**src/rtl/muldiv_sequencer.sv**
```systemverilog
// muldiv_sequencer: steps the shared multiply/divide engine through load, WIDTH iterations, optional sign fix and HI/LO write.
// Define MULDIV_SIGNFIX_EN to route DIV through the FIX state; otherwise eng_fix is tied low.
module muldiv_sequencer #(
    parameter int WIDTH = 32,
    parameter int CNT_W = 6
) (
    input  logic             clk,
    input  logic             reset,
    input  logic             start,
    input  logic             mult_or_div,
    input  logic             divisor_zero,
    input  logic             flush,
    output logic             busy,
    output logic             done,
    output logic             div0,
    output logic             eng_sel,
    output logic             eng_load,
    output logic             eng_step,
    output logic             eng_fix,
    output logic             hi_write,
    output logic             lo_write,
    output logic [CNT_W-1:0] iter_count
);
    typedef enum logic [2:0] {IDLE, LOAD, ITER, FIX, WRITE, ERR} state_t;
    localparam logic [CNT_W-1:0] LAST = CNT_W'(WIDTH - 1);
`ifdef MULDIV_SIGNFIX_EN
    localparam logic FIX_EN = 1'b1;
    logic fix_q;
`else
    localparam logic FIX_EN = 1'b0;
`endif
    state_t state, nxt;
    logic load_q, step_q, write_q, err_q, busy_q;

    always_comb begin
        nxt = IDLE;
        if (!flush)
            unique case (state)
                IDLE:    nxt = start ? ((mult_or_div && divisor_zero) ? ERR : LOAD) : IDLE;
                LOAD:    nxt = ITER;
                ITER:    nxt = (iter_count == LAST) ? ((FIX_EN && eng_sel) ? FIX : WRITE) : ITER;
                FIX:     nxt = WRITE;
                default: nxt = IDLE;
            endcase
    end

    // Strobe flags are registered from the next state so each output is a flop masked only by flush.
    always_ff @(posedge clk or posedge reset) begin
        if (reset) begin
            state      <= IDLE;
            iter_count <= '0;
            eng_sel    <= 1'b0;
            load_q     <= 1'b0;
            step_q     <= 1'b0;
            write_q    <= 1'b0;
            err_q      <= 1'b0;
            busy_q     <= 1'b0;
`ifdef MULDIV_SIGNFIX_EN
            fix_q      <= 1'b0;
`endif
        end else begin
            state   <= nxt;
            load_q  <= nxt == LOAD;
            step_q  <= nxt == ITER;
            write_q <= nxt == WRITE;
            err_q   <= nxt == ERR;
            busy_q  <= nxt != IDLE;
`ifdef MULDIV_SIGNFIX_EN
            fix_q   <= nxt == FIX;
`endif
            if (state == IDLE && start && !flush)
                eng_sel <= mult_or_div;
            if (flush || state == LOAD)
                iter_count <= '0;
            else if (state == ITER)
                iter_count <= (iter_count == LAST) ? '0 : iter_count + CNT_W'(1);
        end
    end

    assign busy     = busy_q;
    assign done     = write_q & ~flush;
    assign hi_write = write_q & ~flush;
    assign lo_write = write_q & ~flush;
    assign div0     = err_q & ~flush;
    assign eng_load = load_q & ~flush;
    assign eng_step = step_q & ~flush;
`ifdef MULDIV_SIGNFIX_EN
    assign eng_fix  = fix_q & ~flush;
`else
    assign eng_fix  = 1'b0;
`endif
endmodule

```
**config.mk**
```make
export PLATFORM = ihp-sg13g2
export DESIGN_NAME = muldiv_sequencer
export DESIGN_NICKNAME = d
export VERILOG_FILES = /design/src/rtl/muldiv_sequencer.sv
export SDC_FILE = /design/constraint.sdc
export NUM_CORES = 1
export LEC_CHECK = 0
export BUFFER_PORTS_ARGS = -buffer_cell sg13g2_buf_1
export CAP_MARGIN = 15
export CELL_PAD_IN_SITES_DETAIL_PLACEMENT = 0
export CELL_PAD_IN_SITES_GLOBAL_PLACEMENT = 1
export CORE_AREA = 20 20 83 86
export CTS_CLUSTER_DIAMETER = 100
export DETAILED_ROUTE_END_ITERATION = 8
export DIE_AREA = 0 0 103 106
export PLACE_DENSITY_LB_ADDON = 0.12
export SYNTH_ARGS = -nofsm -noshare
export SYNTH_HDL_FRONTEND = slang
export SYNTH_SLANG_ARGS = --single-unit
```
**constraint.sdc**
```tcl
create_clock -name clk -period 0.8 [get_ports clk]
set_input_delay 0 -clock clk [delete_from_list [all_inputs] [get_ports clk]]
set_output_delay 0 -clock clk [all_outputs]
set_load 0.05 [all_outputs]
```
## Word-level counts from Yosys, hierarchy flattened

Cells that the tools add are included.
Widths: inputs -> output; s select.

| storage, ports and cells | value |
|---|---|
| register bits | 15 |
| input port bits | 6 |
| output and inout port bits | 15 |
| logic and storage cells | 38 |

| cells by class | value |
|---|---|
| add/subtract/negate cells | 1 |
| equal/unequal tests | 8 |
| mux-type cells | 8 |
| bitwise gates (word level) | 5 |
| reductions and logical operators | 8 |

Operators with widths:

| kind | number |
|---|---|
| $mux 6 | 3 |
| $mux 3 | 4 |
| $pmux 3 s4 | 1 |
| $eq 3x2->1 const B | 3 |
| $add 6x1->6 const B | 1 |
| $eq 3x1->1 const B | 2 |
| $eq 3x3->1 const B | 2 |
| $eq 6x5->1 const B | 1 |
| $and 1x1->1 | 4 |
| $logic_and 1x1->1 | 3 |
| $logic_not 3->1 | 1 |
| $reduce_bool 3->1 | 1 |
| $reduce_bool 2->1 | 1 |
| $logic_not 1->1 | 1 |
| $logic_or 1x1->1 | 1 |
| $not 1->1 | 1 |

## Longest topological paths before layout

| logic depth | value |
|---|---|
| depth in word-level cells | 6 |
| depth in mapped cells | 4 |
| mapped depth without buffers | 3 |

## Worst setup path before layout

OpenSTA, ideal clock, no wires.

| timing | value |
|---|---|
| kind | reg2reg |
| start | register iter_count[1] |
| end | register iter_count[4] |
| library setup time | 0.122 ns |
| arrival | 0.830 ns |
| required time | 0.678 ns |
| setup slack | -0.152 ns |
| stages on the path, launching flop included | 4 |
| path buffers | 0 |
| clock period less this slack | 0.952 ns |
| cell sequence | dfrbpq_1 > nand3_1 > nor3_1 > mux2_1 |

| on the way | value |
|---|---|
| longest elaborated chain between the ends | 4 |
| elaborated cells between the ends (all ways) | 5 |
| those cells by class | add/sub: 1; eq/ne: 1; mux: 3 |

RTL lines:

| element | line | RTL |
|---|---|---|
| start: declaration | 22 | `output logic [CNT_W-1:0] iter_count` |
| start signal: assignment | 76 | `iter_count <= (iter_count == LAST) ? '0 : iter_count + CNT_W'(1);` |
| $add 6x1->6 or $eq 6x5->1 (tied branches) | 76 |  |
| $mux 6 (*) | 76 |  |
| $mux 6 (*) | 75 | `else if (state == ITER)` |
| $mux 6 (*) | 73 | `if (flush \|\| state == LOAD)` |

Every way passes the cells marked *; elsewhere a longest branch is shown, timed or not. The select of a mux whose other input is x is not followed.
A chain may end at the register's enable or synchronous reset.

## Worst setup path after layout

| timing | value |
|---|---|
| start | register state[2] |
| end | register iter_count[5] |

| on the way | value |
|---|---|
| longest elaborated chain between the ends | 3 |
| elaborated cells between the ends (all ways) | 5 |
| those cells by class | eq/ne: 2; mux: 1; reduce/logical: 2 |

RTL lines:

| element | line | RTL |
|---|---|---|
| start: declaration | 32 | `state_t state, nxt;` |
| start signal: assignment | 62 | `state <= nxt;` |
| $eq 3x1->1 | 73 |  |
| $logic_or 1x1->1 | 73 |  |
| $mux 6 or $reduce_bool 2->1 (tied branches) | -- |  |

Several ways; a longest one is shown, not always the timed one.

==> key figures <==
Run status
  – Status: finished clean

Die
  – Total core area: 0.003774 mm^2
  – Top-Level Pins: 21
  – Die height: 106 um
  – N_taps: 0
  – Die W: 103 um
  – Row count: 16
  – Initial core utilization: around 37%
  – DIE AREA: 0.01092 mm^2

Critical path
  – Critical R2R Capture: iter_count[5]
  – Setup crit end kind: flop
  – R2r worst-path depth: 5
  – Critical-path cell list: buf_2 -> nor2_2 -> buf_8 -> a21o_1 -> nor3_1
  – CP arrival: 0.85 ns
  – Crit path launch: state[2]
  – Cell at the slowest stage of the critical path: dfrbpq_2
  – CP Class: reg2reg
  – CP required: 0.85 ns
  – Worst Setup EP: iter_count[5]
  – Critical Path Source Type: flop
  – Max incr delay on CP: around 0.23 ns
  – Reg2reg setup slack: 0.002 ns
  – FF-to-FF Start: state[2]
  – CP max FO: 7

CTS
  – CTS max path bufs: 2
  – Clk root buf: buf_2
  – CTS tree: done
  – H-tree depth: 1
  – CTS sink count: 14
  – Cts bufs inserted: 3
  – Clock Latency Late Sink: 0.18 ns
  – Reg clk slew, reported paths: 0.08 ns

Power and ir drop
  – PwrDens: approximately 800 mW/mm^2
  – Leak pwr: 129.4 nW
  – Worst vdd ir: 0.005864 V

Global routing
  – First-pass GRT wire length: roughly 4.3 mm
  – Global route overflow: 0
  – Largest net degree at the start of global routing: 9
  – Vias in the first global route: between 600 and 700
  – GRT Util Overall: 3.651%
  – Initial antenna violation count: 0

Run
  – MaxCap Viol Count: 0

Placed design
  – Area post-placement: 0.001644 mm^2
  – PortBufs: 19
  – DP Cell Count: 116
  – Place WS: -0.06967 ns
  – Routability cong.: 0.4999
  – DP Wirelength: 2.098 mm

STA
  – # setup viols final: 0
  – RSZ-0062 raised after global routing: true
  – Hold Vio Cnt, Final: 0
  – Slew @ Worst Pin: 0.2209 ns
  – Fmax: 1253 MHz
  – Setup TNS: 0 ns
  – Minimum clock period: 0.7983 ns
  – Final max-slew violation count: 0
  – Number of max-fanout violations in the final report: 0
  – Worst rel slew slack: 91.19%
  – Final period utilization: 99.79%
  – Final WS setup: 0.001662 ns
  – Max Clock Skew: 0.003645 ns

Final layout
  – Final Cell Area: around 0.0018 mm^2
  – Leading cell type in the layout, fill and taps excluded: buf_1
  – Final #Nets: between 100 and 150
  – Commonest cells after routing, fill and taps aside: 31 x buf_1, 11 x buf_2, 8 x dfrbpq_2
  – Share of cells above drive strength 1: 27.78%
  – Final Instance Count excl. Fillers: 126
  – Antenna cells: 0
  – Area growth, synth to finish: 27.56%

Synth
  – Post-Syn Area per Cell: 16.46 um^2
  – Post-Syn Instances: 86
  – Area leader, netlist: dfrbpq_1
  – Post-synth top flop: dfrbpq_1
  – Synth top area share: 48.46%
  – Netlist cell types: 22
  – Most area-consuming cells after synthesis: dfrbpq_1 48%, a21oi_1 6.4%, mux2_1 5.1%
  – Seq/Total Area, Yosys: 48.46%
  – Post-Synthesis Net Count: 92
  – YS warnings: 1
  – Post-Syn Area: 0.001415 mm^2
  – #FFs+latches synth: 14

Routing
  – Via count of the routed design: 675
  – Drt via density: 5.357
  – WL final: 2.769 mm
  – 1st-iter DRT viols: 44
  – Pre-antenna DRT Iters: 4
  – Antenna-violating nets left: 0
  – DRC: 0
  – WL per Instance: 21.98 um

Worst hold path
  – Hold crit path type: in2reg
==> final cells by class <==
cell class,count,area (um^2)
sequential,14,700.4
fill,243,1969
tie,1,7.258
inverter,7,38.10
clock buffer,4,34.47
multi-input combinational,58,647.7
timing repair buffer,42,377.4
==> state kept, by name, indices dropped and copies added, names as in the netlist <==
register / flops
write_q: 1
iter_count: 6
err_q: 1
state: 2
eng_sel: 1
busy: 1
load_q: 1
step_q: 1
==> critical path, delay by kind of cell (launching register included) <==
family                 cells  cell delay, ns
AOI/OAI and AO/OA          1            0.14
DFF                        1            0.23
and+or+nand+nor            2            0.14
buffers and inverters      2            0.18
==> layer usage <==
layer   share of wire (%)  wire length [um]  GRT usage [%]
Metal5                  0                 0              0
Metal3                 42              1162          5.793
Metal2                 57              1572          9.333
Metal4                1.2                34              0
==> cells in the mapped netlist, drive strengths merged, types with 2 or more instances <==
cell type	instances
dfrbpq	14
a21oi	10
inv	7
buf	6
nand2b	6
nor2b	6
nor2	5
or2	5
mux2	4
nor3	4
o21ai	4
a21o	3
and2	3
nand3b	3
nand3	2
==> logic make-up (layout without fill, tap and decap cells) <==
kind of cell           Yosys count  count (layout)  synth area share (%)
AOI/OAI and AO/OA               17              17                 11.67
buffers and inverters           13              53                 8.462
DFF                             14              14                 48.46
muxes                            4               4                 5.128
other                            1               1                0.5128
and+or+nand+nor                 37              37                 25.77
==> repair_timing <==
action | in CTS | in global routing
endpoints found under the hold margin | 1 | 0
gates cloned | 0 | 0
pin swaps | 1 | 8
hold buffers | 1 | 0
setup buffers | 0 | 5
gates resized for setup | 7 | 9
endpoints found under the setup margin | 7 | 11
==> worst min path at each step <==
stage,to,start,cells after the start
after detailed placement,busy,start,3
after floorplan,busy,start,2
after global routing,eng_sel,mult_or_div,2
after global placement,busy,start,3
after CTS,load_q,divisor_zero,3
final,load_q,divisor_zero,3
==> metrics by stage <==
step	hold WS [ns]	utilization, %	power, mW
2_1_floorplan	0.09913	-	1.165
3_3_place_gp	0.1836	43.56	1.211
3_5_place_dp	0.1887	43.56	1.212
4_1_cts	0.01586	45.48	1.440
5_1_grt	0.009640	47.84	1.505
6_report	0.02293	47.84	1.456
==> report_power, final <==
part           switching [mW]  total [mW]  internal, mW
logic                   0.135       0.230        0.0945
registers              0.0154       0.997         0.982
clock network           0.139       0.229        0.0895
total                   0.290        1.46          1.17
Note: power is estimated with default switching activity, not from simulation.
